**src/rtl/ula_logic_pipe_if.sv**
```systemverilog
// Operand/result handshake bundle for ula_logic_pipe.
// slave is the block's view; master is the producer/consumer view.
interface ula_logic_pipe_if #(
    parameter int unsigned WIDTH = 8
);
    logic               in_valid;
    logic               in_ready;
    logic [WIDTH-1:0]   in_a;
    logic [WIDTH-1:0]   in_b;
    logic [2:0]         in_op;
    logic               out_valid;
    logic               out_ready;
    logic [2*WIDTH-1:0] out_res;
    logic               out_zero;
    logic               out_par;
    logic               out_ones;
    logic [2:0]         out_op;

    modport slave (
        input  in_valid, in_a, in_b, in_op, out_ready,
        output in_ready, out_valid, out_res, out_zero, out_par, out_ones, out_op
    );

    modport master (
        output in_valid, in_a, in_b, in_op, out_ready,
        input  in_ready, out_valid, out_res, out_zero, out_par, out_ones, out_op
    );
endinterface

```
**src/rtl/ula_logic_pipe.sv**
```systemverilog
// Two-stage pipelined logic unit: S1 holds operands, S2 holds the zero-extended
// result and its flags; valid/ready with full backpressure, plus a handshake counter.
module ula_logic_pipe #(
    parameter int unsigned WIDTH   = 8,
    parameter int unsigned COUNT_W = 16
) (
    input  logic               clk,
    input  logic               rst,
    ula_logic_pipe_if.slave    bus,
    output logic [COUNT_W-1:0] op_count
);
    logic               s1_v;
    logic [WIDTH-1:0]   s1_a;
    logic [WIDTH-1:0]   s1_b;
    logic [2:0]         s1_op;

    logic               s2_v;
    logic [2*WIDTH-1:0] s2_res;
    logic               s2_zero;
    logic               s2_par;
    logic               s2_ones;
    logic [2:0]         s2_op;

    logic [COUNT_W-1:0] cnt;

    logic               s2_adv;
    logic               in_rdy;
    logic               in_fire;
    logic               out_fire;
    logic [WIDTH-1:0]   alu;

    // in_ready depends only on stage valids and out_ready, never on in_valid
    always_comb begin
        s2_adv   = s1_v & (~s2_v | bus.out_ready);
        in_rdy   = ~s1_v | s2_adv;
        in_fire  = bus.in_valid & in_rdy;
        out_fire = s2_v & bus.out_ready;
    end

    always_comb begin
        alu = '0;
        case (s1_op)
            3'b000:  alu = s1_a & s1_b;
            3'b001:  alu = s1_a | s1_b;
            3'b010:  alu = ~(s1_a & s1_b);
            3'b011:  alu = s1_a ^ s1_b;
            3'b100:  alu = ~(s1_a | s1_b);
            3'b101:  alu = ~(s1_a ^ s1_b);
            3'b110:  alu = ~s1_a;
            default: alu = s1_a;
        endcase
    end

    always_ff @(posedge clk) begin
        if (rst) begin
            s1_v    <= 1'b0;
            s1_a    <= '0;
            s1_b    <= '0;
            s1_op   <= '0;
            s2_v    <= 1'b0;
            s2_res  <= '0;
            s2_zero <= 1'b1;
            s2_par  <= 1'b0;
            s2_ones <= 1'b0;
            s2_op   <= '0;
            cnt     <= '0;
        end else begin
            if (in_fire) begin
                s1_v  <= 1'b1;
                s1_a  <= bus.in_a;
                s1_b  <= bus.in_b;
                s1_op <= bus.in_op;
            end else if (s2_adv) begin
                s1_v  <= 1'b0;
            end

            // Flags are registered alongside the result so they always describe out_res
            if (s2_adv) begin
                s2_v    <= 1'b1;
                s2_res  <= {{WIDTH{1'b0}}, alu};
                s2_zero <= (alu == '0);
                s2_par  <= ^alu;
                s2_ones <= &alu;
                s2_op   <= s1_op;
            end else if (out_fire) begin
                s2_v    <= 1'b0;
            end

            if (out_fire)
                cnt <= cnt + COUNT_W'(1);
        end
    end

    assign bus.in_ready  = in_rdy;
    assign bus.out_valid = s2_v;
    assign bus.out_res   = s2_res;
    assign bus.out_zero  = s2_zero;
    assign bus.out_par   = s2_par;
    assign bus.out_ones  = s2_ones;
    assign bus.out_op    = s2_op;
    assign op_count      = cnt;
endmodule

```
**src/flat_wrapper.sv**
```systemverilog
// flat-port wrapper written by rule: the top's interface ports become plain ports
module ula_logic_pipe_flat 
#(
    parameter int unsigned WIDTH   = 8,
    parameter int unsigned COUNT_W = 16
)
  (clk, rst, op_count, bus_in_valid, bus_in_a, bus_in_b, bus_in_op, bus_out_ready, bus_in_ready, bus_out_valid, bus_out_res, bus_out_zero, bus_out_par, bus_out_ones, bus_out_op);
  ula_logic_pipe_if #(.WIDTH(WIDTH)) bus_i ();
  input  logic clk;
  input  logic rst;
  output logic [COUNT_W-1:0] op_count;
  input wire logic [$bits(bus_i.in_valid)-1:0] bus_in_valid;
  input wire logic [$bits(bus_i.in_a)-1:0] bus_in_a;
  input wire logic [$bits(bus_i.in_b)-1:0] bus_in_b;
  input wire logic [$bits(bus_i.in_op)-1:0] bus_in_op;
  input wire logic [$bits(bus_i.out_ready)-1:0] bus_out_ready;
  output wire logic [$bits(bus_i.in_ready)-1:0] bus_in_ready;
  output wire logic [$bits(bus_i.out_valid)-1:0] bus_out_valid;
  output wire logic [$bits(bus_i.out_res)-1:0] bus_out_res;
  output wire logic [$bits(bus_i.out_zero)-1:0] bus_out_zero;
  output wire logic [$bits(bus_i.out_par)-1:0] bus_out_par;
  output wire logic [$bits(bus_i.out_ones)-1:0] bus_out_ones;
  output wire logic [$bits(bus_i.out_op)-1:0] bus_out_op;
  assign bus_i.in_valid = bus_in_valid;
  assign bus_i.in_a = bus_in_a;
  assign bus_i.in_b = bus_in_b;
  assign bus_i.in_op = bus_in_op;
  assign bus_i.out_ready = bus_out_ready;
  assign bus_in_ready = bus_i.in_ready;
  assign bus_out_valid = bus_i.out_valid;
  assign bus_out_res = bus_i.out_res;
  assign bus_out_zero = bus_i.out_zero;
  assign bus_out_par = bus_i.out_par;
  assign bus_out_ones = bus_i.out_ones;
  assign bus_out_op = bus_i.out_op;
  ula_logic_pipe #(.WIDTH(WIDTH), .COUNT_W(COUNT_W)) u_core (.clk(clk), .rst(rst), .bus(bus_i), .op_count(op_count));
endmodule
```
**config.mk**
```make
export PLATFORM = asap7
export DESIGN_NAME = ula_logic_pipe_flat
export DESIGN_NICKNAME = d
export VERILOG_FILES = /design/src/rtl/ula_logic_pipe_if.sv /design/src/rtl/ula_logic_pipe.sv /design/src/flat_wrapper.sv
export SDC_FILE = /design/constraint.sdc
export NUM_CORES = 1
export LEC_CHECK = 0
export ABC_AREA = 1
export BUFFER_PORTS_ARGS = -buffer_cell BUFx3_ASAP7_75t_R
export CAP_MARGIN = 15
export CORE_ASPECT_RATIO = 1.5
export CORE_MARGIN = 2
export CORE_UTILIZATION = 58
export CORNER = TC
export CTS_BUF_LIST = BUFx8_ASAP7_75t_R BUFx16f_ASAP7_75t_R
export CTS_CLUSTER_SIZE = 25
export DETAILED_ROUTE_END_ITERATION = 10
export GPL_TIMING_DRIVEN = 0
export MAX_ROUTING_LAYER = M5
export PLACE_DENSITY = 0.82
export REMOVE_ABC_BUFFERS = 1
export SYNTH_ARGS = -nofsm -noshare
export SYNTH_HDL_FRONTEND = slang
export SYNTH_SLANG_ARGS = --single-unit
```
**constraint.sdc**
```tcl
# times in ps, capacitances in fF
create_clock -name clk -period 380 [get_ports clk]
set_clock_uncertainty 10 [all_clocks]
set_input_delay 19 -clock clk [delete_from_list [all_inputs] [get_ports clk]]
set_output_delay 19 -clock clk [all_outputs]
set_load 2 [all_outputs]
```
==> impl_metrics.xml, run 1 <==
<?xml version="1.0" encoding="UTF-8"?>
<metrics>
  <group name="outcome">
    <metric name="result_of_the_run" unit="">finished, final reports clean</metric>
  </group>
  <group name="placement">
    <metric name="postPlaceCellArea" unit="um2">58.6</metric>
    <metric name="portBuffers" unit="">54</metric>
    <metric name="numPlacedInstances" unit="">576</metric>
    <metric name="globalplace.congestion" unit="">0.613</metric>
    <metric name="hpwlAfterDp" unit="um">749</metric>
  </group>
  <group name="clock_network">
    <metric name="ctsLongestPathBuffers" unit="">2</metric>
    <metric name="cts.sink_count" unit="">51</metric>
    <metric name="worst_setup_hold_path_clk_slew" unit="ps">19</metric>
    <metric name="htree_levels" unit="">2</metric>
    <metric name="cts_tree" unit="">built</metric>
    <metric name="numCtsBuffers" unit="">5</metric>
    <metric name="root_buffer" unit="">BUFx8_ASAP7_75t_R</metric>
    <metric name="source_to_sink_clock_delay_at_the_later_pin_of_the_worst_skew_pair" unit="ps">50</metric>
  </group>
  <group name="yosys">
    <metric name="synth_compound_gate_area_share" unit="">0.163</metric>
    <metric name="synth_cells" unit="">456</metric>
    <metric name="ys_types" unit="">36</metric>
    <metric name="synthesis.area_per_instance" unit="um2">0.117</metric>
    <metric name="arithmetic_cell_share_of_the_synthesized_area_counting_full_adders_half_adders_and_majority_gates" unit="">0</metric>
    <metric name="postSynthRegisterBits" unit="">51</metric>
    <metric name="syn-cell-area" unit="um2">53.4</metric>
    <metric name="netlist.top_cell.by_area" unit="">DFFHQNx1_ASAP7_75t_R</metric>
    <metric name="yosys.area_share.xor_xnor" unit="">0.0491</metric>
    <metric name="largest_family_of_logic_cells_by_synthesized_area" unit="">simple AND/OR/NAND/NOR gates</metric>
    <metric name="synthesized_area_fraction_occupied_by_and_or_nand_nor_cells" unit="">0.387</metric>
    <metric name="synth_sequential_area_ratio" unit="">0.278</metric>
    <metric name="synthesis.yosys.warnings" unit="">1</metric>
    <metric name="synthTopCellsByArea" unit="">DFFHQNx1_ASAP7_75t_R 28%, NAND2x1_ASAP7_75t_R 9.8%, NOR2x1_ASAP7_75t_R 7.9%</metric>
    <metric name="synthDominantCellAreaShare" unit="">0.278</metric>
  </group>
  <group name="sta">
    <metric name="slew_headroom" unit="">0.0959</metric>
    <metric name="worst-slew-pin-transition" unit="ps">289</metric>
    <metric name="timing.setup.tns" unit="ps">0</metric>
    <metric name="final_max_slew_viol_count" unit="">0</metric>
    <metric name="finalHoldViolCount" unit="">0</metric>
    <metric name="rsz0062_at_grt" unit="">false</metric>
    <metric name="finalSetupViolCount" unit="">0</metric>
    <metric name="clock.fmax" unit="GHz">2.73</metric>
    <metric name="finalHoldWorstSlack" unit="ps">1.30</metric>
    <metric name="layout_worst_path_cycle_share" unit="">0.963</metric>
    <metric name="fin_crit" unit="ps">366</metric>
  </group>
  <group name="floorplan">
    <metric name="placeableCoreArea" unit="um2">88.2</metric>
    <metric name="dieHeight" unit="um">15.8</metric>
    <metric name="row_count" unit="">42</metric>
    <metric name="die_area" unit="um2">186</metric>
    <metric name="design.portCount" unit="">63</metric>
    <metric name="floorplan.initialDensity" unit="">0.606</metric>
    <metric name="die_width" unit="um">11.8</metric>
  </group>
  <group name="global_route">
    <metric name="first_pass_grt_wire_length" unit="um">1490</metric>
    <metric name="grt_max_degree" unit="">49</metric>
    <metric name="grt_use_total" unit="">0.0781</metric>
    <metric name="vias_in_the_first_global_route" unit="">3442</metric>
    <metric name="grt_overflow_total" unit="">0</metric>
  </group>
  <group name="min_path">
    <metric name="hold_start" unit="">rst</metric>
    <metric name="type_of_the_tightest_min_delay_check" unit="">primary input to flop</metric>
    <metric name="whs_path_depth" unit="">4</metric>
    <metric name="timing.hold.worst_endpoint" unit="">u_core.bus.out_par$_SDFFE_PP0P_</metric>
  </group>
  <group name="route">
    <metric name="drt-total-wl" unit="um">909</metric>
    <metric name="route.detailed.drc" unit="">0</metric>
    <metric name="post_drt_via_cell_ratio" unit="">5.84</metric>
    <metric name="route.antenna.remaining_nets" unit="">0</metric>
    <metric name="route.vias.total" unit="">3505</metric>
    <metric name="wl_m4" unit="um">54</metric>
    <metric name="routedWlPerCell" unit="um">1.52</metric>
    <metric name="drt_iter0_markers" unit="">64</metric>
    <metric name="dr_wl_m3" unit="um">477</metric>
    <metric name="detail_route.wirelength.m2" unit="um">337</metric>
    <metric name="routed.top_layer" unit="">M5</metric>
    <metric name="drt_pre_antenna_iters" unit="">3</metric>
  </group>
  <group name="flow_run">
    <metric name="max_cap_viol_count" unit="">0</metric>
  </group>
  <group name="setup_path">
    <metric name="ff2ff_setup_slack" unit="ps">14</metric>
    <metric name="worstSetupStartpointType" unit="">flop</metric>
    <metric name="rr_startpoint" unit="">u_core.s1_op[1]$_SDFFE_PP0P_</metric>
    <metric name="endpoint_kind" unit="">flop</metric>
    <metric name="wp_data_arrival" unit="ps">394</metric>
    <metric name="crit-reg2reg-capture" unit="">u_core.bus.out_par$_SDFFE_PP0P_</metric>
    <metric name="reg2regPathDepth" unit="">10</metric>
    <metric name="cp_max_fo" unit="">8</metric>
    <metric name="timing.critical_path.required" unit="ps">408</metric>
    <metric name="critical_path_class" unit="">flop to flop</metric>
  </group>
  <group name="cells_and_area">
    <metric name="final_cells" unit="">600</metric>
    <metric name="post-route-cell-area" unit="um2">61.6</metric>
    <metric name="final_util" unit="">0.698</metric>
    <metric name="fillers" unit="">485</metric>
    <metric name="layout-drive-gt1-share" unit="">0.339</metric>
    <metric name="multiInputGateArea" unit="um2">32.0</metric>
    <metric name="insertedDiodeCount" unit="">0</metric>
    <metric name="regArea" unit="um2">14.9</metric>
    <metric name="syn2layout_area_growth" unit="%">15.2</metric>
    <metric name="fin_nets" unit="">538</metric>
  </group>
  <group name="power">
    <metric name="static_leakage_power" unit="uW">0.0544</metric>
    <metric name="power_per_cell_area" unit="mW/mm2">7240</metric>
    <metric name="irDropWorstVdd" unit="V">0.00331</metric>
  </group>
</metrics>
## repair_timing
action,in CTS,in global routing
setup buffers,0,12
gates resized for setup,3,0
pin swaps,0,0
hold endpoints to repair,5,0
endpoints found under the setup margin,3,1
hold buffers,4,0
## sequential cells by signal, summed over array words and instances (netlist names)
| register | cells |
|---|---|
| u_core.s1_v | 1 |
| u_core.s1_op | 3 |
| u_core.bus.out_op | 3 |
| u_core.bus.out_par | 1 |
| u_core.bus.out_valid | 1 |
| u_core.s1_b | 8 |
| u_core.bus.out_zero | 1 |
| u_core.bus.out_res | 8 |
| u_core.s1_a | 8 |
| u_core.op_count | 16 |
| u_core.bus.out_ones | 1 |
## layout by cell type (no fill, tap or decap), types with 2 or more instances in the layout
| cell type | count |
|---|---|
| INVx1_ASAP7_75t_R | 77 |
| BUFx3_ASAP7_75t_R | 64 |
| NAND2x1_ASAP7_75t_R | 60 |
| NOR2x1_ASAP7_75t_R | 48 |
| DFFHQNx1_ASAP7_75t_R | 48 |
| OA21x2_ASAP7_75t_R | 30 |
| OA211x2_ASAP7_75t_R | 21 |
| OR3x1_ASAP7_75t_R | 21 |
| NAND3x1_ASAP7_75t_R | 20 |
| OAI21x1_ASAP7_75t_R | 16 |
| AND3x1_ASAP7_75t_R | 15 |
| NAND2x2_ASAP7_75t_R | 8 |
| TIELOx1_ASAP7_75t_R | 8 |
| NOR3x1_ASAP7_75t_R | 7 |
| NOR2x2_ASAP7_75t_R | 6 |
| XOR2x2_ASAP7_75t_R | 6 |
| XNOR2x2_ASAP7_75t_R | 6 |
| AO21x1_ASAP7_75t_R | 6 |
| BUFx8_ASAP7_75t_R | 6 |
| AND2x2_ASAP7_75t_R | 5 |
| BUFx2_ASAP7_75t_R | 4 |
| INVx2_ASAP7_75t_R | 3 |
| OAI22x1_ASAP7_75t_R | 3 |
| AOI21x1_ASAP7_75t_R | 3 |
| AND4x1_ASAP7_75t_R | 3 |
| XOR2x1_ASAP7_75t_R | 3 |
| BUFx6f_ASAP7_75t_R | 3 |
| DFFHQNx2_ASAP7_75t_R | 3 |
| INVx5_ASAP7_75t_R | 2 |
| OR4x1_ASAP7_75t_R | 2 |
| OR2x2_ASAP7_75t_R | 2 |
## report_power, final
part	switching, uW	internal, uW	total (uW)
combinational	75.8	63.9	140
clock	54.4	73.2	128
sequential	9.53	169	178
total	140	306	446
## how the worst max path moves through the flow
stage,end,startpoint,slack [ps],cells after the start
after floorplan,u_core.bus.out_par$_SDFFE_PP0P_,u_core.s1_op[2]$_SDFFE_PP0P_,-95,10
after global placement,u_core.bus.out_par$_SDFFE_PP0P_,u_core.s1_op[2]$_SDFFE_PP0P_,-133,10
after detailed placement,u_core.bus.out_par$_SDFFE_PP0P_,u_core.s1_op[0]$_SDFFE_PP0P_,-40,10
after CTS,u_core.bus.out_par$_SDFFE_PP0P_,u_core.s1_op[2]$_SDFFE_PP0P_,5,10
after global routing,u_core.bus.out_par$_SDFFE_PP0P_,u_core.s1_op[1]$_SDFFE_PP0P_,4,10
final,u_core.bus.out_par$_SDFFE_PP0P_,u_core.s1_op[1]$_SDFFE_PP0P_,14,10
## final cells by class
| type | instances | area share |
|---|---|---|
| clock buffers | 7 | 0.0223 |
| well taps | 84 | 0.0398 |
| tie cells | 8 | 0.00568 |
| flip-flops and latches | 51 | 0.242 |
| clock inverters | 1 | 0.00166 |
| repair buffers | 72 | 0.106 |
| multi-input cells | 294 | 0.520 |
| inverters | 83 | 0.0625 |
## Yosys cell counts
library cell          instances
OA211x2_ASAP7_75t_R          21
BUFx12f_ASAP7_75t_R           3
NOR3x2_ASAP7_75t_R            1
NOR2x1_ASAP7_75t_R           48
INVx6_ASAP7_75t_R             1
OR4x1_ASAP7_75t_R             2
INVx5_ASAP7_75t_R             1
NOR3x1_ASAP7_75t_R            7
OA21x2_ASAP7_75t_R           30
TIELOx1_ASAP7_75t_R           1
BUFx2_ASAP7_75t_R            21
INVx1_ASAP7_75t_R            77
INVx4_ASAP7_75t_R             1
AOI21x1_ASAP7_75t_R           3
AND3x1_ASAP7_75t_R           15
OAI21x1_ASAP7_75t_R          16
AND4x1_ASAP7_75t_R            3
OR2x2_ASAP7_75t_R             2
OR3x1_ASAP7_75t_R            21
INVx2_ASAP7_75t_R             3
XNOR2x1_ASAP7_75t_R           1
AO21x1_ASAP7_75t_R            6
BUFx4f_ASAP7_75t_R            1
OAI22x1_ASAP7_75t_R           3
AND2x2_ASAP7_75t_R            5
NAND3x1_ASAP7_75t_R          20
NOR2x2_ASAP7_75t_R            6
NAND2x2_ASAP7_75t_R           8
XOR2x1_ASAP7_75t_R            3
NAND2x1_ASAP7_75t_R          60
XOR2x2_ASAP7_75t_R            6
BUFx6f_ASAP7_75t_R            1
DFFHQNx1_ASAP7_75t_R         51
NAND3x2_ASAP7_75t_R           1
XNOR2x2_ASAP7_75t_R           6
BUFx3_ASAP7_75t_R             1
## critical path: stages, from the launching register on
cell and delay, ps:
DFFHQNx2_ASAP7_75t_R 100, NAND2x2_ASAP7_75t_R 51, NOR2x2_ASAP7_75t_R 32, NAND2x1_ASAP7_75t_R 19, NAND2x1_ASAP7_75t_R 12, NOR2x1_ASAP7_75t_R 19, NAND2x2_ASAP7_75t_R 14, XOR2x2_ASAP7_75t_R 41
XOR2x1_ASAP7_75t_R 24, AOI21x1_ASAP7_75t_R 13, AOI21x1_ASAP7_75t_R 15
## cell families after synthesis
| kind of cell | Yosys count |
|---|---|
| DFF | 51 |
| and+or+nand+nor | 199 |
| xor gates and xnor gates | 16 |
| buffers and inverters | 110 |
| AOI/OAI and AO/OA | 79 |
| other | 1 |
## layer usage
layer,GRT usage,vias up
M6,-,0
M1,-,1535
M2,0.117,1827
M7,-,-
M4,0.0159,29
M5,0.0239,0
M3,0.132,114
## stage by stage
stage	worst slack, ps	power [uW]
after floorplan	-94.7	296
after global placement	-133	315
after detailed placement	-39.7	319
after CTS	5.02	444
after global routing	3.59	460
final	14.0	446
No activity file was read; power rests on OpenSTA's default activity.
==> inputs of run 2 (changes only) <==
--- a/config.mk
+++ b/config.mk
@@ -17,8 +17,9 @@
 export DETAILED_ROUTE_END_ITERATION = 10
 export GPL_TIMING_DRIVEN = 0
 export MAX_ROUTING_LAYER = M5
-export PLACE_DENSITY = 0.82
+export PLACE_DENSITY = 0.8
 export REMOVE_ABC_BUFFERS = 1
 export SYNTH_ARGS = -nofsm -noshare
 export SYNTH_HDL_FRONTEND = slang
 export SYNTH_SLANG_ARGS = --single-unit
+export TNS_END_PERCENT = 30
==> impl_metrics.xml, run 2 (synthesis gave the netlist of run 1 again) <==
<?xml version="1.0" encoding="UTF-8"?>
<metrics>
  <group name="global_route">
    <metric name="first_pass_grt_wire_length" unit="um">1490</metric>
    <metric name="grt_use_m2" unit="">0.111</metric>
    <metric name="vias_in_the_first_global_route" unit="">3404</metric>
    <metric name="grt_use_total" unit="">0.0788</metric>
    <metric name="gr-usage-m3" unit="">0.136</metric>
    <metric name="grt_overflow_total" unit="">0</metric>
    <metric name="global_route.peak_usage_layer" unit="">M3</metric>
    <metric name="grtUsagem4" unit="">0.0193</metric>
    <metric name="grt_max_degree" unit="">49</metric>
  </group>
  <group name="setup_path">
    <metric name="ff2ff_setup_slack" unit="ps">11</metric>
    <metric name="critPathSlowestCell" unit="">DFFHQNx2_ASAP7_75t_R</metric>
    <metric name="worstSetupStartpointType" unit="">flop</metric>
    <metric name="critical_path_class" unit="">flop to flop</metric>
    <metric name="timing.critical_path.required" unit="ps">407</metric>
    <metric name="rr_startpoint" unit="">u_core.s1_op[2]$_SDFFE_PP0P_</metric>
    <metric name="endpoint_kind" unit="">flop</metric>
    <metric name="cpMostUsedCell" unit="">NAND2x1_ASAP7_75t_R</metric>
    <metric name="crit_path_cell_trace" unit="">BUFx10, BUFx10, NOR2x2, NAND2x1, NAND2x1, NOR2x1, NAND2x1, XOR2x1, XOR2x1, AOI21x1, AOI21x1</metric>
    <metric name="cp_max_fo" unit="">10</metric>
    <metric name="crit-reg2reg-capture" unit="">u_core.bus.out_par$_SDFFE_PP0P_</metric>
    <metric name="reg2regPathDepth" unit="">11</metric>
    <metric name="wp_data_arrival" unit="ps">397</metric>
    <metric name="critPathMaxStageDelay" unit="ps">84</metric>
  </group>
  <group name="sta">
    <metric name="layout_worst_path_cycle_share" unit="">0.972</metric>
    <metric name="rsz0062_at_grt" unit="">false</metric>
    <metric name="fin_crit" unit="ps">369</metric>
    <metric name="final_max_slew_viol_count" unit="">0</metric>
    <metric name="worst-slew-pin-transition" unit="ps">292</metric>
    <metric name="finalHoldViolCount" unit="">0</metric>
    <metric name="finalSetupViolCount" unit="">0</metric>
    <metric name="slew_headroom" unit="">0.0884</metric>
    <metric name="clock.fmax" unit="GHz">2.71</metric>
  </group>
  <group name="route">
    <metric name="drt-total-wl" unit="um">912</metric>
    <metric name="route.antenna.remaining_nets" unit="">0</metric>
    <metric name="route.vias.total" unit="">3467</metric>
    <metric name="post_drt_via_cell_ratio" unit="">5.87</metric>
    <metric name="drt_iter0_markers" unit="">114</metric>
    <metric name="drt_pre_antenna_iters" unit="">2</metric>
    <metric name="routedWlPerCell" unit="um">1.54</metric>
    <metric name="route.detailed.drc" unit="">0</metric>
  </group>
  <group name="cells_and_area">
    <metric name="post-route-cell-area" unit="um2">60.7</metric>
    <metric name="most_frequent_standard_cell_in_the_layout_excluding_fill_and_tap_cells" unit="">INVx1_ASAP7_75t_R</metric>
    <metric name="layout-drive-gt1-share" unit="">0.327</metric>
    <metric name="multiInputGateArea" unit="um2">32.0</metric>
    <metric name="largest_register_ff_count" unit="">16</metric>
    <metric name="fillers" unit="">490</metric>
    <metric name="final_util" unit="">0.688</metric>
    <metric name="fin_nets" unit="">530</metric>
    <metric name="regArea" unit="um2">14.9</metric>
    <metric name="layout.cells.most_common_list" unit="">77 x INVx1_ASAP7_75t_R, 60 x NAND2x1_ASAP7_75t_R, 57 x BUFx3_ASAP7_75t_R, 48 x NOR2x1_ASAP7_75t_R, 48 x DFFHQNx1_ASAP7_75t_R</metric>
    <metric name="insertedDiodeCount" unit="">0</metric>
    <metric name="syn2layout_area_growth" unit="%">13.5</metric>
  </group>
  <group name="placement">
    <metric name="globalplace.congestion" unit="">0.567</metric>
    <metric name="postPlaceCellArea" unit="um2">58.6</metric>
    <metric name="portBuffers" unit="">54</metric>
    <metric name="hpwlAfterDp" unit="um">761</metric>
  </group>
  <group name="flow_run">
    <metric name="max_cap_viol_count" unit="">0</metric>
  </group>
  <group name="floorplan">
    <metric name="row_count" unit="">42</metric>
    <metric name="die_area" unit="um2">186</metric>
    <metric name="floorplan.initialDensity" unit="">0.606</metric>
    <metric name="placeableCoreArea" unit="um2">88.2</metric>
    <metric name="design.portCount" unit="">63</metric>
    <metric name="die_width" unit="um">11.8</metric>
    <metric name="dieHeight" unit="um">15.8</metric>
  </group>
  <group name="min_path">
    <metric name="timing.hold.worst_endpoint" unit="">u_core.bus.out_par$_SDFFE_PP0P_</metric>
    <metric name="type_of_the_tightest_min_delay_check" unit="">primary input to flop</metric>
    <metric name="whs_path_depth" unit="">4</metric>
    <metric name="hold_start" unit="">rst</metric>
  </group>
  <group name="power">
    <metric name="irDropWorstVdd" unit="V">0.00370</metric>
    <metric name="static_leakage_power" unit="uW">0.0530</metric>
    <metric name="internal_power" unit="uW">295</metric>
    <metric name="share_comb_of_total_power" unit="">0.317</metric>
    <metric name="clkPwrFrac" unit="">0.270</metric>
    <metric name="p_seq_frac" unit="">0.413</metric>
    <metric name="power_per_cell_area" unit="mW/mm2">7130</metric>
    <metric name="switching_power" unit="uW">138</metric>
    <metric name="swShare" unit="">0.318</metric>
  </group>
  <group name="clock_network">
    <metric name="htree_levels" unit="">2</metric>
    <metric name="cts.sink_count" unit="">51</metric>
    <metric name="cts_tree" unit="">built</metric>
    <metric name="source_to_sink_clock_delay_at_the_later_pin_of_the_worst_skew_pair" unit="ps">50</metric>
    <metric name="ctsLongestPathBuffers" unit="">2</metric>
    <metric name="worst_setup_hold_path_clk_slew" unit="ps">19</metric>
    <metric name="numCtsBuffers" unit="">5</metric>
    <metric name="root_buffer" unit="">BUFx8_ASAP7_75t_R</metric>
  </group>
  <group name="outcome">
    <metric name="result_of_the_run" unit="">finished, final reports clean</metric>
  </group>
</metrics>
run 2: worst max path at each step:
stage | startpoint | end | slack [ps] | cells past startpoint
floorplan | u_core.s1_op[2]$_SDFFE_PP0P_ | u_core.bus.out_par$_SDFFE_PP0P_ | -95 | 10
global placement | u_core.s1_op[2]$_SDFFE_PP0P_ | u_core.bus.out_par$_SDFFE_PP0P_ | -134 | 10
detailed placement | u_core.s1_op[0]$_SDFFE_PP0P_ | u_core.bus.out_par$_SDFFE_PP0P_ | -41 | 10
CTS | u_core.s1_op[2]$_SDFFE_PP0P_ | u_core.bus.out_par$_SDFFE_PP0P_ | 4 | 11
global route | u_core.s1_op[2]$_SDFFE_PP0P_ | u_core.bus.out_par$_SDFFE_PP0P_ | 4 | 12
finish | u_core.s1_op[2]$_SDFFE_PP0P_ | u_core.bus.out_par$_SDFFE_PP0P_ | 11 | 11
run 2: metal layers:
metal  wire length (um)  vias to the layer above  share of wire
M5                   43                        0          0.047
M1                    -                     1520              -
M3                  488                      100           0.54
M6                    0                        0              0
M4                   59                       29          0.065
M7                    0                        -              0
M2                  321                     1818           0.35
run 2: through the flow:
stage	instances	power, uW	hold slack, ps	TNS [ps]	setup slack (ps)
2_1_floorplan	436	296	18.2	-419	-94.7
3_3_place_gp	574	315	36.4	-851	-134
3_5_place_dp	576	320	36.5	-77.4	-40.7
4_1_cts	587	433	1.56	0	3.89
5_1_grt	591	445	2.88	0	3.51
6_report	591	432	2.83	0	10.8
run 2: power groups by stage:
stage / Clock, uW / Combinational, uW / Sequential [uW]
floorplan: 0 / 109 / 187
global placement: 0 / 128 / 188
detailed placement: 0 / 134 / 186
CTS: 118 / 135 / 180
global route: 123 / 144 / 179
finish: 117 / 137 / 178
run 2: worst max-delay path, delay by kind of cell, from the launching register on:
| kind | cells | cell delay, ps |
|---|---|---|
| AND/OR/NAND/NOR | 5 | 91 |
| flip-flops | 1 | 84 |
| buffers and inverters | 2 | 72 |
| XOR/XNOR | 2 | 65 |
| AO/OA/AOI/OAI | 2 | 29 |
run 2: timing repair:
item | 4_1_cts | 5_1_grt
hold buffers | 4 | 0
setup buffers | 0 | 4
setup endpoints to repair | 3 | 1
gates resized for setup | 2 | 1
endpoints found under the hold margin | 5 | 0
pin swaps | 0 | 0
run 2: cell type report:
class	instances	area share
repair buffers	64	0.0962
clock buffers	6	0.0197
well taps	84	0.0404
multi-input cells	294	0.527
tie cells	8	0.00577
inverters	83	0.0635
flip-flops and latches	51	0.246
clock inverters	1	0.00120
==> inputs of run 3 (changes only) <==
--- a/config.mk
+++ b/config.mk
@@ -15,9 +15,10 @@
 export CTS_BUF_LIST = BUFx8_ASAP7_75t_R BUFx16f_ASAP7_75t_R
 export CTS_CLUSTER_SIZE = 25
 export DETAILED_ROUTE_END_ITERATION = 10
+export GPL_ROUTABILITY_DRIVEN = 0
 export GPL_TIMING_DRIVEN = 0
 export MAX_ROUTING_LAYER = M5
-export PLACE_DENSITY = 0.8
+export PLACE_DENSITY_LB_ADDON = 0.1
 export REMOVE_ABC_BUFFERS = 1
 export SYNTH_ARGS = -nofsm -noshare
 export SYNTH_HDL_FRONTEND = slang
==> impl_metrics.xml, run 3 (synthesis gave the netlist of run 1 again) <==
<?xml version="1.0" encoding="UTF-8"?>
<metrics>
  <group name="route">
    <metric name="routedWlPerCell" unit="um">1.52</metric>
    <metric name="drt_iter0_markers" unit="">85</metric>
    <metric name="route.antenna.remaining_nets" unit="">0</metric>
    <metric name="post_drt_via_cell_ratio" unit="">6.01</metric>
    <metric name="route.detailed.drc" unit="">0</metric>
    <metric name="dr_wl_m3" unit="um">469</metric>
    <metric name="drt-total-wl" unit="um">897</metric>
    <metric name="drt_pre_antenna_iters" unit="">3</metric>
    <metric name="detail_route.wirelength.m2" unit="um">337</metric>
    <metric name="route.vias.total" unit="">3555</metric>
    <metric name="wl_m4" unit="um">50</metric>
  </group>
  <group name="global_route">
    <metric name="grt_use_total" unit="">0.0769</metric>
    <metric name="first_pass_grt_wire_length" unit="um">1460</metric>
    <metric name="grt_max_degree" unit="">49</metric>
    <metric name="vias_in_the_first_global_route" unit="">3381</metric>
    <metric name="grt_overflow_total" unit="">0</metric>
  </group>
  <group name="cells_and_area">
    <metric name="multiInputGateArea" unit="um2">32.0</metric>
    <metric name="layout.cells.most_common_list" unit="">78 x INVx1_ASAP7_75t_R, 60 x NAND2x1_ASAP7_75t_R, 58 x BUFx3_ASAP7_75t_R, 48 x NOR2x1_ASAP7_75t_R, 48 x DFFHQNx1_ASAP7_75t_R</metric>
    <metric name="regArea" unit="um2">14.9</metric>
    <metric name="fin_nets" unit="">530</metric>
    <metric name="final_cells" unit="">592</metric>
    <metric name="layout-drive-gt1-share" unit="">0.327</metric>
    <metric name="largest_register_ff_count" unit="">16</metric>
    <metric name="fillers" unit="">522</metric>
    <metric name="insertedDiodeCount" unit="">0</metric>
    <metric name="most_frequent_standard_cell_in_the_layout_excluding_fill_and_tap_cells" unit="">INVx1_ASAP7_75t_R</metric>
    <metric name="syn2layout_area_growth" unit="%">13.5</metric>
    <metric name="final_util" unit="">0.688</metric>
  </group>
  <group name="placement">
    <metric name="hpwlAfterDp" unit="um">740</metric>
    <metric name="numPlacedInstances" unit="">576</metric>
    <metric name="portBuffers" unit="">54</metric>
  </group>
  <group name="clock_network">
    <metric name="source_to_sink_clock_delay_at_the_later_pin_of_the_worst_skew_pair" unit="ps">50</metric>
    <metric name="numCtsBuffers" unit="">5</metric>
    <metric name="worst_setup_hold_path_clk_slew" unit="ps">19</metric>
    <metric name="root_buffer" unit="">BUFx8_ASAP7_75t_R</metric>
    <metric name="cts.sink_count" unit="">51</metric>
    <metric name="htree_levels" unit="">2</metric>
    <metric name="ctsLongestPathBuffers" unit="">2</metric>
    <metric name="cts_tree" unit="">built</metric>
  </group>
  <group name="setup_path">
    <metric name="cp_max_fo" unit="">9</metric>
    <metric name="wp_data_arrival" unit="ps">395</metric>
    <metric name="cp.buffers_inverters" unit="">2</metric>
    <metric name="startpoint" unit="">u_core.s1_op[2]$_SDFFE_PP0P_</metric>
    <metric name="critPathSlowestCell" unit="">DFFHQNx2_ASAP7_75t_R</metric>
    <metric name="critical_path_class" unit="">flop to flop</metric>
    <metric name="endpoint_kind" unit="">flop</metric>
    <metric name="cpMostUsedCell" unit="">NAND2x1_ASAP7_75t_R</metric>
    <metric name="crit_path_cell_trace" unit="">BUFx10, BUFx10, NAND2x2, NAND2x1, NAND2x1, NAND2x1, NOR2x2, XOR2x1, XOR2x1, AOI21x1, AOI21x1</metric>
    <metric name="worstSetupStartpointType" unit="">flop</metric>
    <metric name="timing.critical_path.required" unit="ps">407</metric>
    <metric name="cp_top_family" unit="">flip-flops</metric>
    <metric name="critPathMaxStageDelay" unit="ps">88</metric>
    <metric name="rr_startpoint" unit="">u_core.s1_op[2]$_SDFFE_PP0P_</metric>
  </group>
  <group name="sta">
    <metric name="finalHoldWorstSlack" unit="ps">2.80</metric>
    <metric name="worst-slew-pin-transition" unit="ps">289</metric>
    <metric name="rsz0062_at_grt" unit="">false</metric>
    <metric name="fin_crit" unit="ps">367</metric>
    <metric name="clock.fmax" unit="GHz">2.72</metric>
    <metric name="finalHoldViolCount" unit="">0</metric>
    <metric name="slew_headroom" unit="">0.0968</metric>
    <metric name="finalSetupViolCount" unit="">0</metric>
    <metric name="final_max_slew_viol_count" unit="">0</metric>
    <metric name="layout_worst_path_cycle_share" unit="">0.966</metric>
  </group>
  <group name="min_path">
    <metric name="hold_start" unit="">rst</metric>
    <metric name="type_of_the_tightest_min_delay_check" unit="">primary input to flop</metric>
  </group>
  <group name="floorplan">
    <metric name="design.portCount" unit="">63</metric>
    <metric name="floorplan.initialDensity" unit="">0.606</metric>
    <metric name="die_area" unit="um2">186</metric>
    <metric name="die_width" unit="um">11.8</metric>
    <metric name="row_count" unit="">42</metric>
    <metric name="placeableCoreArea" unit="um2">88.2</metric>
    <metric name="dieHeight" unit="um">15.8</metric>
  </group>
  <group name="flow_run">
    <metric name="max_cap_viol_count" unit="">0</metric>
  </group>
  <group name="power">
    <metric name="power_per_cell_area" unit="mW/mm2">7120</metric>
    <metric name="irDropWorstVdd" unit="V">0.00277</metric>
    <metric name="static_leakage_power" unit="uW">0.0529</metric>
    <metric name="total_power" unit="uW">431</metric>
  </group>
  <group name="outcome">
    <metric name="result_of_the_run" unit="">finished, final reports clean</metric>
  </group>
</metrics>
-- run 3: path summary, 6_finish.rpt --
check / to / slack, ps / depth (start not counted)
setup / recovery: u_core.bus.out_par$_SDFFE_PP0P_ / 13 / 11
hold reg to reg: u_core.op_count[4]$_SDFFE_PP0P_ / 53 / 1
setup reg to reg: u_core.bus.out_par$_SDFFE_PP0P_ / 13 / 11
hold / removal: u_core.bus.out_par$_SDFFE_PP0P_ / 3 / 4
-- run 3: cell type report --
cell class,instances,area share
tie,8,0.00577
clock inverter,2,0.00168
clock buffer,6,0.0197
sequential,51,0.246
tap,84,0.0404
multi-input combinational,294,0.528
inverter,83,0.0635
timing repair buffer,64,0.0952
-- run 3: stage by stage --
step | setup TNS [ps] | setup WS [ps] | area (um2)
after global placement | -870 | -136 | 58.2
after detailed placement | -78.1 | -41.4 | 58.6
final | 0 | 12.8 | 60.6
after CTS | 0 | 3.36 | 60.3
after floorplan | -419 | -94.7 | 51.1
after global routing | 0 | 2.41 | 60.6
-- run 3: timing repair --
action	4_1_cts	5_1_grt
endpoints found under the setup margin	3	1
resized for setup	2	1
endpoints found under the hold margin	5	0
hold buffers	4	0
setup buffers	0	4
-- run 3: worst reg2reg max path, delay by kind of cell, from the launching register on --
family	cells	stage delay (ps)
compound gates	2	29
simple gates	5	91
xor+xnor	2	61
flops	1	88
buf+inv	2	76
-- run 3: per-layer routing --
metal,GRT usage,part of all wire
M7,-,0
M6,-,0
M5,0.0215,0.045
M4,0.0169,0.056
M3,0.130,0.52
M2,0.116,0.38
-- run 3: where the power goes --
group	switching, uW	total [uW]	internal, uW
Clock	53.0	117	64.0
Combinational	73.1	135	61.6
Sequential	10.9	180	169
